===== src/rtl/sr_frame_sequencer_pkg.sv =====
// Shared state encoding, error codes and default sizes for the I/Q frame sequencer.
package sr_frame_sequencer_pkg;

  typedef enum logic [2:0] {
    ST_IDLE      = 3'd0,
    ST_COLLECT   = 3'd1,
    ST_SORT_WAIT = 3'd2,
    ST_CLUSTER   = 3'd3,
    ST_CLASSIFY  = 3'd4,
    ST_RESULT    = 3'd5
  } state_t;

  localparam logic [1:0] ERR_NONE = 2'd0;
  localparam logic [1:0] ERR_SORT = 2'd1;
  localparam logic [1:0] ERR_CLUS = 2'd2;
  localparam logic [1:0] ERR_MLP  = 2'd3;

  localparam int DEF_N_SAMPLES = 1000;
  localparam int DEF_FEAT_W    = 10;
  localparam int DEF_FRAC_W    = 7;
  localparam int DEF_RESULT_W  = 24;
  localparam int DEF_CLASS_W   = 4;
  localparam int DEF_TIMEOUT   = 65535;

  function automatic logic is_wait_state(input state_t s);
    return (s == ST_SORT_WAIT) || (s == ST_CLUSTER) || (s == ST_CLASSIFY);
  endfunction

endpackage


===== src/rtl/sr_frame_sequencer_watchdog.sv =====
// Cycle counter for the wait states; expired flags the TIMEOUT-th cycle spent in a state.
module sr_frame_sequencer_watchdog
  import sr_frame_sequencer_pkg::*;
#(
  parameter int TIMEOUT = DEF_TIMEOUT
) (
  input  logic i_clk,
  input  logic i_rst_n,
  input  logic i_clear,
  input  logic i_en,
  output logic o_expired
);

  localparam int WD_W = $clog2(TIMEOUT + 1);

  logic [WD_W-1:0] r_cnt;

  always_ff @(posedge i_clk or negedge i_rst_n) begin
    if (!i_rst_n) begin
      r_cnt <= '0;
    end else if (i_clear) begin
      r_cnt <= '0;
    end else if (i_en) begin
      r_cnt <= r_cnt + WD_W'(1);
    end
  end

  // r_cnt holds the number of completed cycles, so TIMEOUT-1 marks the TIMEOUT-th one
  assign o_expired = i_en && (r_cnt == WD_W'(TIMEOUT - 1));

endmodule


===== src/rtl/sr_frame_sequencer.sv =====
// Frame controller: collects a feature frame, sequences sort/DBSCAN/MLP and holds the result.
module sr_frame_sequencer
  import sr_frame_sequencer_pkg::*;
#(
  parameter int N_SAMPLES  = DEF_N_SAMPLES,
  parameter int FEAT_W     = DEF_FEAT_W,
  parameter int FRAC_W     = DEF_FRAC_W,
  parameter int RESULT_W   = DEF_RESULT_W,
  parameter int CLASS_W    = DEF_CLASS_W,
  parameter int TIMEOUT    = DEF_TIMEOUT,
  parameter int AUTO_REARM = 0
) (
  input  logic                i_clk,
  input  logic                i_rst_n,
  input  logic                i_start,
  input  logic                i_abort,
  input  logic                i_s_valid,
  output logic                o_s_ready,
  input  logic [FEAT_W-1:0]   i_s_abs,
  input  logic [FEAT_W-1:0]   i_s_arg,
  output logic                o_sort_valid,
  output logic [FEAT_W-1:0]   o_sort_abs,
  output logic [FEAT_W-1:0]   o_sort_arg,
  output logic                o_sort_last,
  input  logic                i_sort_final,
  output logic                o_clus_start,
  input  logic                i_clus_done,
  input  logic [FEAT_W-1:0]   i_clus_abs,
  input  logic [FEAT_W-1:0]   i_clus_arg,
  output logic                o_mlp_en,
  output logic [RESULT_W-1:0] o_mlp_in0,
  output logic [RESULT_W-1:0] o_mlp_in1,
  input  logic                i_mlp_done,
  input  logic [CLASS_W-1:0]  i_mlp_class,
  input  logic [RESULT_W-1:0] i_mlp_reg,
  output logic                o_res_valid,
  input  logic                i_res_ready,
  output logic [CLASS_W-1:0]  o_res_class,
  output logic [RESULT_W-1:0] o_res_reg,
  output logic [7:0]          o_res_frame,
  output logic                o_busy,
  output logic [1:0]          o_err_code
);

  localparam int CNT_W = $clog2(N_SAMPLES);

  if (FEAT_W + FRAC_W > RESULT_W) begin : g_width_check
    $error("FEAT_W + FRAC_W must not exceed RESULT_W");
  end

  function automatic logic [RESULT_W-1:0] pack_feat(input logic [FEAT_W-1:0] f);
    logic [RESULT_W-1:0] v;
    v = '0;
    v[FEAT_W+FRAC_W-1:FRAC_W] = f;
    return v;
  endfunction

  state_t              r_state;
  state_t              w_nxt;
  logic [1:0]          r_err;
  logic [1:0]          w_err_nxt;
  logic [CNT_W-1:0]    r_cnt;
  logic [7:0]          r_frame;
  logic                r_s_ready, r_busy, r_mlp_en, r_res_valid;
  logic                r_sort_valid, r_sort_last, r_clus_start;
  logic [FEAT_W-1:0]   r_sort_abs, r_sort_arg, r_clus_abs, r_clus_arg;
  logic [CLASS_W-1:0]  r_res_class;
  logic [RESULT_W-1:0] r_res_reg;
  logic                w_accept, w_last_beat, w_clus_ok, w_expired;

  assign w_accept    = r_s_ready && i_s_valid && !i_abort;
  assign w_last_beat = w_accept && (r_cnt == CNT_W'(N_SAMPLES - 1));
  // clus_start is high exactly on the first CLUSTER cycle, when done is not yet trusted
  assign w_clus_ok   = i_clus_done && !r_clus_start;

  sr_frame_sequencer_watchdog #(.TIMEOUT(TIMEOUT)) u_wdog (
    .i_clk     (i_clk),
    .i_rst_n   (i_rst_n),
    .i_clear   (w_nxt != r_state),
    .i_en      (is_wait_state(r_state)),
    .o_expired (w_expired)
  );

  always_comb begin
    w_nxt     = r_state;
    w_err_nxt = r_err;
    if (i_abort) begin
      w_nxt = ST_IDLE;
    end else begin
      case (r_state)
        ST_IDLE:      if (i_start) begin w_nxt = ST_COLLECT; w_err_nxt = ERR_NONE; end
        ST_COLLECT:   if (w_last_beat) w_nxt = ST_SORT_WAIT;
        ST_SORT_WAIT: if (i_sort_final) w_nxt = ST_CLUSTER;
                      else if (w_expired) begin w_nxt = ST_IDLE; w_err_nxt = ERR_SORT; end
        ST_CLUSTER:   if (w_clus_ok) w_nxt = ST_CLASSIFY;
                      else if (w_expired) begin w_nxt = ST_IDLE; w_err_nxt = ERR_CLUS; end
        ST_CLASSIFY:  if (i_mlp_done) w_nxt = ST_RESULT;
                      else if (w_expired) begin w_nxt = ST_IDLE; w_err_nxt = ERR_MLP; end
        ST_RESULT:    if (i_res_ready) w_nxt = (AUTO_REARM != 0) ? ST_COLLECT : ST_IDLE;
        default:      w_nxt = ST_IDLE;
      endcase
    end
  end

  always_ff @(posedge i_clk or negedge i_rst_n) begin
    if (!i_rst_n) begin
      r_state      <= ST_IDLE;
      r_err        <= ERR_NONE;
      r_cnt        <= '0;
      r_frame      <= '0;
      r_s_ready    <= 1'b0;
      r_busy       <= 1'b0;
      r_mlp_en     <= 1'b0;
      r_res_valid  <= 1'b0;
      r_sort_valid <= 1'b0;
      r_sort_last  <= 1'b0;
      r_clus_start <= 1'b0;
      r_sort_abs   <= '0;
      r_sort_arg   <= '0;
      r_clus_abs   <= '0;
      r_clus_arg   <= '0;
      r_res_class  <= '0;
      r_res_reg    <= '0;
    end else begin
      r_state      <= w_nxt;
      r_err        <= w_err_nxt;
      r_s_ready    <= (w_nxt == ST_COLLECT);
      r_busy       <= (w_nxt != ST_IDLE);
      r_mlp_en     <= (w_nxt == ST_CLASSIFY);
      r_res_valid  <= (w_nxt == ST_RESULT);
      r_sort_valid <= w_accept;
      r_sort_last  <= w_last_beat;
      r_clus_start <= (w_nxt == ST_CLUSTER) && (r_state != ST_CLUSTER);
      if (w_accept) begin
        r_sort_abs <= i_s_abs;
        r_sort_arg <= i_s_arg;
      end
      if (i_abort || w_last_beat) begin
        r_cnt <= '0;
      end else if (w_accept) begin
        r_cnt <= r_cnt + CNT_W'(1);
      end
      if (r_state == ST_CLUSTER && w_nxt == ST_CLASSIFY) begin
        r_clus_abs <= i_clus_abs;
        r_clus_arg <= i_clus_arg;
      end
      if (r_state == ST_CLASSIFY && w_nxt == ST_RESULT) begin
        r_res_class <= i_mlp_class;
        r_res_reg   <= i_mlp_reg;
      end
      if (r_state == ST_RESULT && i_res_ready && !i_abort) begin
        r_frame <= r_frame + 8'd1;
      end
    end
  end

  assign o_s_ready    = r_s_ready;
  assign o_busy       = r_busy;
  assign o_mlp_en     = r_mlp_en;
  assign o_res_valid  = r_res_valid;
  assign o_sort_valid = r_sort_valid;
  assign o_sort_last  = r_sort_last;
  assign o_sort_abs   = r_sort_abs;
  assign o_sort_arg   = r_sort_arg;
  assign o_clus_start = r_clus_start;
  assign o_mlp_in0    = pack_feat(r_clus_arg);
  assign o_mlp_in1    = pack_feat(r_clus_abs);
  assign o_res_class  = r_res_class;
  assign o_res_reg    = r_res_reg;
  assign o_res_frame  = r_frame;
  assign o_err_code   = r_err;

endmodule


===== config.mk =====
export PLATFORM = asap7
export DESIGN_NAME = sr_frame_sequencer
export DESIGN_NICKNAME = d
export VERILOG_FILES = /design/src/rtl/sr_frame_sequencer_pkg.sv /design/src/rtl/sr_frame_sequencer_watchdog.sv /design/src/rtl/sr_frame_sequencer.sv
export SDC_FILE = /design/constraint.sdc
export NUM_CORES = 1
export LEC_CHECK = 0
export BUFFER_PORTS_ARGS = -buffer_cell BUFx2_ASAP7_75t_R
export CAP_MARGIN = 20
export CORE_UTILIZATION = 40
export CORNER = TC
export DETAILED_ROUTE_END_ITERATION = 6
export PLACE_DENSITY = 0.63
export SLEW_MARGIN = 30
export SYNTH_ARGS = -nofsm -noshare
export SYNTH_HDL_FRONTEND = slang
export SYNTH_HIERARCHICAL = 1
export SYNTH_MINIMUM_KEEP_SIZE = 0
export SYNTH_SLANG_ARGS = --single-unit

===== constraint.sdc =====
# times in ps, capacitances in fF
create_clock -name i_clk -period 840 [get_ports i_clk]
set_input_delay 42 -clock i_clk [delete_from_list [all_inputs] [get_ports i_clk]]
set_output_delay 42 -clock i_clk [all_outputs]
set_load 0.5 [all_outputs]

==> After elaboration in Yosys (flattened, before gate mapping) <==
Index checks and enable logic that the tools add are counted.
{ "word_totals": {"elab_cells": 84, "in_bits": 77, "out_inout_bits": 113, "reg_bits": 114} }
{ "classes": {"n_bitwise": 1, "n_reduce_logical": 21, "mux": 21, "eq_ne": 20, "n_addsub": 3} }
{ "op_table": {"columns": ["operator", "n"], "rows": [
  ["$mux 16", 2],
  ["$mux 3", 8],
  ["$mux 10", 2],
  ["$pmux 3 s6", 1],
  ["$add 16x1->16 const B", 1],
  ["$eq 16x16->1 const B", 1],
  ["$mux 2", 7],
  ["$eq 3x3->1 const B", 4],
  ["$add 10x1->10 const B", 1],
  ["$eq 10x10->1 const B", 1],
  ["$logic_and 1x1->1", 10],
  ["$eq 3x2->1 const B", 3],
  ["$reduce_and 9->1", 1],
  ["$add 8x1->8 const B", 1],
  ["$ne 2x2->1 const B", 4],
  ["$pmux 2 s4", 1],
  ["$eq 3x1->1 const B", 2],
  ["$ne 2x1->1 const B", 3],
  ["$reduce_bool 2->1", 2],
  ["$reduce_bool 4->1", 1],
  ["$logic_not 3->1", 1],
  ["$logic_or 1x1->1", 3],
  ["$ne 3x2->1 const B", 1],
  ["$ne 3x3->1", 1],
  ["other kinds (3)", 4]
]} }

==> Depth between registers and ports, before layout <==
{ "logic_depth": {"word_depth": 10, "depth_mapped": 18, "mapped_depth_nobuf": 16} }

==> By module <==
Netlist, hierarchy kept.
{ "by_module_without_submodules": {"columns": ["module", "area_each_um2", "cells_each", "instances"], "rows": [
  ["sr_frame_sequencer", 67.637, 481, 1],
  ["sr_frame_sequencer_watchdog", 12.378, 81, 1]
]} }

==> Least setup slack after synthesis <==
Ideal clock, no wire load.
{ "synth_path": {"kind": "flip-flop to flip-flop", "startpoint": "register r_state[1]", "endpoint": "register u_wdog.r_cnt[11]", "stages_incl_launch_ff": 19, "setup_slack_ps": 257.2, "n_path_buf": 2, "setup_ps": 18.5, "t_arrival_ps": 564.3, "synth_period_minus_slack_ps": 582.8, "cell_sequence": "DFFASRHQNx1 INVx1 AND2x2 AO21x1 NAND2x1 OR4x1 INVx1 INVx1 AND5x1 OR4x1 OA21x2 BUFx3 XNOR2x2 OR4x1 NOR2x1 OR5x1 BUFx3 XOR2x2 AND2x4"} }
{ "synth_between": {"elab_chain_cells": 10, "word_cells_on_any_way": 21} }
{ "synth_rtl": {"columns": ["element", "line_no", "rtl"], "rows": [
  ["start: declaration", "sr_frame_sequencer.sv:58", "state_t r_state;"],
  ["start signal: assignment", "sr_frame_sequencer.sv:125", "r_state <= w_nxt;"],
  ["$eq 3x2->1", "sr_frame_sequencer_pkg.sv:26", "return (s == ST_SORT_WAIT) || (s == ST_CLUSTER) || (s == ST_CLASSIFY);"],
  ["$logic_or 1x1->1", "sr_frame_sequencer_pkg.sv:26", null],
  ["$logic_or 1x1->1 *", "sr_frame_sequencer_pkg.sv:26", null],
  ["$logic_and 1x1->1 *", "sr_frame_sequencer_watchdog.sv:29", "assign o_expired = i_en && (r_cnt == WD_W'(TIMEOUT - 1));"],
  ["via w_expired", "sr_frame_sequencer.sv:69", "logic w_accept, w_last_beat, w_clus_ok, w_expired;"],
  ["$mux 3 *", "sr_frame_sequencer.sv:94, sr_frame_sequencer.sv:96, sr_frame_sequencer.sv:98", null],
  ["$mux 3, on equally long branches", "sr_frame_sequencer.sv:97, sr_frame_sequencer.sv:93, sr_frame_sequencer.sv:95", null],
  ["$pmux 3 s6 *", "sr_frame_sequencer.sv:90", "case (r_state)"],
  ["$mux 3 *", "sr_frame_sequencer.sv:87", "if (i_abort) begin"],
  ["$ne 3x3->1 *", "sr_frame_sequencer.sv:79", ".i_clear (w_nxt != r_state),"],
  ["$mux 16 / $reduce_bool 2->1 (equally long branches)", null, null],
  ["end signal: assignment", "sr_frame_sequencer_watchdog.sv:24", "r_cnt <= r_cnt + WD_W'(1);"],
  ["end: declaration", "sr_frame_sequencer_watchdog.sv:16", "logic [WD_W-1:0] r_cnt;"]
]} }
Mark *: on every way through the listed nets, which the timed path passes. The rest lies on a longest branch.
A chain may end at the register's enable or synchronous reset.

==> Worst setup path after layout <==
{ "layout_path": {"startpoint": "register r_state[2]", "endpoint": "register u_wdog.r_cnt[11]"} }
The elaborated chain is that of the path after synthesis.

==> run summary <==
Status: finished, final reports clean
Placement Cell Area: 97.2 µm²
Post-route ant nets: 0
Worst path required time: 902 ps
Routability congestion estimate: 0.580
RSZ-0062 raised after global routing: no
Yosys top cell by area: DFFASRHQNx1
Core area: 198 µm²
TritonCTS clock tree: done
Worst-case clock buffer depth: 2
VDD IR-drop max: 1.46 mV
Final Max Slew Viols: 0
Fin crit share: 81.2%
Slew HR: 36.9%
Die Span X: 16.1 µm
Most common cell after layout, fill and taps aside: BUFx2
Area Growth Syn to Fin: 37.5%
Row count: 52
Largest net degree at the start of global routing: 65
I/O pin count: 190
Worst r2r path cells: 16
Final hold violation count: 0
Clock latency at the later pin of the worst-skew pair: 82 ps
Setup WS post-layout: 158 ps
Gr ovfl total: 0
Clock root buffer master: BUFx4
Via-per-instance ratio: 5.92
Worst path bufs/invs: 3
Top_reg_cell synth: DFFASRHQNx1
Total negative slack: 0 ps
Top cell type's share of synthesized area: 54.0%
HPWL Detailed: 1250 µm
Max-cap violation count: 0
GRT Resource Usage Total: 8.13%
Power Density: 3250 nW/µm²
CTS Buf Count: 17
Worst setup SP type: flop
Drt first pass iters: 4
Final instance area: 110 µm²
Crit-path max FO: 36
Largest delay share family, worst path: simple AND/OR/NAND/NOR gates
Remaining DRCs: 0
Vias in the first global route: 5829
Vias: 6177
Worst slew pin tran: 202 ps
Final Hold Slack: 7.06 ps
# setup viols final: 0
Crit Path Category: flop to flop
FFs w/ async S/R, synth: 100%
Lkg Pwr: 85.4 nW
Initial core utilization: 40.4%
Routed M2 length: 655 µm
Post-synthesis cell count: 562
M3 wire length: 815 µm
DRT iter0 DRCs: 139
Number of synthesized register bits: 114
Fillcell total: 1031
Sequential-to-total area share from yosys stat: 54.0%
Final WL: 1720 µm
WL/cell: 1.65 µm
Tmin final: 682 ps
Number of synthesis warnings: 33
Die H: 16.1 µm
Slowest CP cell: DFFASRHQNx1
Max reg flops: 24
Most frequent cells in the layout: BUFx2 (252), DFFASRHQNx1 (114), TIEHIx1 (114)
Worst setup EP type: flop
Die area: 261 µm²
Post-synthesis instance area: 80.0 µm²
CTS Sinks: 114
Worst path depth: 16
Crit path cell chain: INVx1, AND2x2, AO21x1, NAND2x1, OR4x1, INVx1, INVx1, AND5x1, OR4x1, OA21x2, XNOR2x2, OR4x1, NOR2x1, OR5x1, XOR2x2, AND2x4
Crit path DAT: 744 ps
Distinct cells, synth: 33
Post-layout net count: 1004
Port buffer count: 161
H-Tree Level Count: 4
Placement Setup Slack: 169 ps
DR WL M4: 184 µm
Hold Crit Class: primary input to asynchronous set/reset pin
Share of cells above drive strength 1: 38.7%
Clock skew: 5.30 ps
Crit path largest cell delay: 91 ps
Syn avg cell area: 0.142 µm²
Clk slew on worst S/H paths: 14 ps
Post-CTS Resized: 0
First-pass GRT wire length: 2800 µm
Ant. Diodes: 0
Fmax achieved: 1.47 GHz
Area contributors post-synth: DFFASRHQNx1 (54%), AO21x1 (7.7%), INVx1 (5.5%)
-- path summary, 6_finish.rpt --
path / startpoint / end / slack (ps)
min in group i_clk: i_clus_abs[7] / r_clus_abs[7]$_DFFE_PN0P_ / 8
max reg2reg: r_state[2]$_DFF_PN0_ / u_wdog/r_cnt[11]$_DFFE_PN0P_ / 158
max: r_state[2]$_DFF_PN0_ / u_wdog/r_cnt[11]$_DFFE_PN0P_ / 158
max in group asynchronous: i_rst_n / o_sort_abs[7]$_DFFE_PN0P_ / 655
min reg2reg: o_err_code[1]$_DFFE_PN0P_ / o_err_code[1]$_DFFE_PN0P_ / 60
min: i_rst_n / o_res_reg[22]$_DFFE_PN0P_ / 7
-- tightest hold or removal path: stages --
cell   delay, ps
BUFx2         13
BUFx2         16
BUFx3         56
-- logic make-up (layout without fill, tap and decap cells) --
family          Yosys count  in the layout  synth area share (%)
buf+inv                 151            389                  10.3
simple gates            180            180                  20.6
xor+xnor                 14             14                  2.82
compound gates          100            100                  12.1
other cells               3            142                 0.164
flops                   114            114                  54.0
-- cells in the mapped netlist (2+ instances only) --
cell type,n
XOR2x2,7
OR3x1,22
BUFx2,42
OR5x2,2
AND4x1,5
INVx1,101
DFFASRHQNx1,114
OA21x2,6
TIEHIx1,2
OAI21x1,13
OA211x2,5
OR5x1,4
OR4x2,3
AND3x1,49
NAND2x1,12
NOR2x1,26
AND2x2,34
OR4x1,8
NOR3x1,2
AND5x1,2
XNOR2x2,6
BUFx3,7
OR2x2,9
AO21x1,70
AOI21x1,3
-- per-stage QoR --
stage / utilization [%] / total power [mW] / instances
floorplan: - / 0.150 / 701
global placement: 49.1 / 0.167 / 917
detailed placement: 49.1 / 0.168 / 917
CTS: 55.1 / 0.359 / 1039
global route: 55.6 / 0.369 / 1043
finish: 55.6 / 0.357 / 1043
-- final cells by class --
class	instances	area (µm²)	area share [%]
inverter	101	4.42	4.02
clock inverter	6	0.496	0.451
multi-input combinational	294	28.5	25.9
tap	104	3.03	2.76
clock buffer	25	4.75	4.32
sequential	114	43.2	39.3
tie	142	6.21	5.65
timing repair buffer	257	19.4	17.6
-- layer usage --
layer / part of all wire, % / GRT usage (%)
M2: 38 / 18.6
M3: 47 / 15.8
M4: 11 / 3.21
M5: 4.0 / 2.32
M6: 0 / 0
M7: 0 / 0
-- repair_timing --
action,in CTS,in global routing
hold endpoints to repair,118,0
setup buffers,0,0
setup endpoints to repair,0,0
hold buffers,91,0
-- power by group --
part / switching (mW) / internal [mW] / total (mW) / leakage, nW
clock network: 0.0657 / 0.118 / 0.183 / 7.54
registers: 0.00353 / 0.118 / 0.122 / 18.3
logic: 0.0254 / 0.0261 / 0.0516 / 59.6
total: 0.0946 / 0.262 / 0.357 / 85.4
Power figures use the tool's default switching activity.
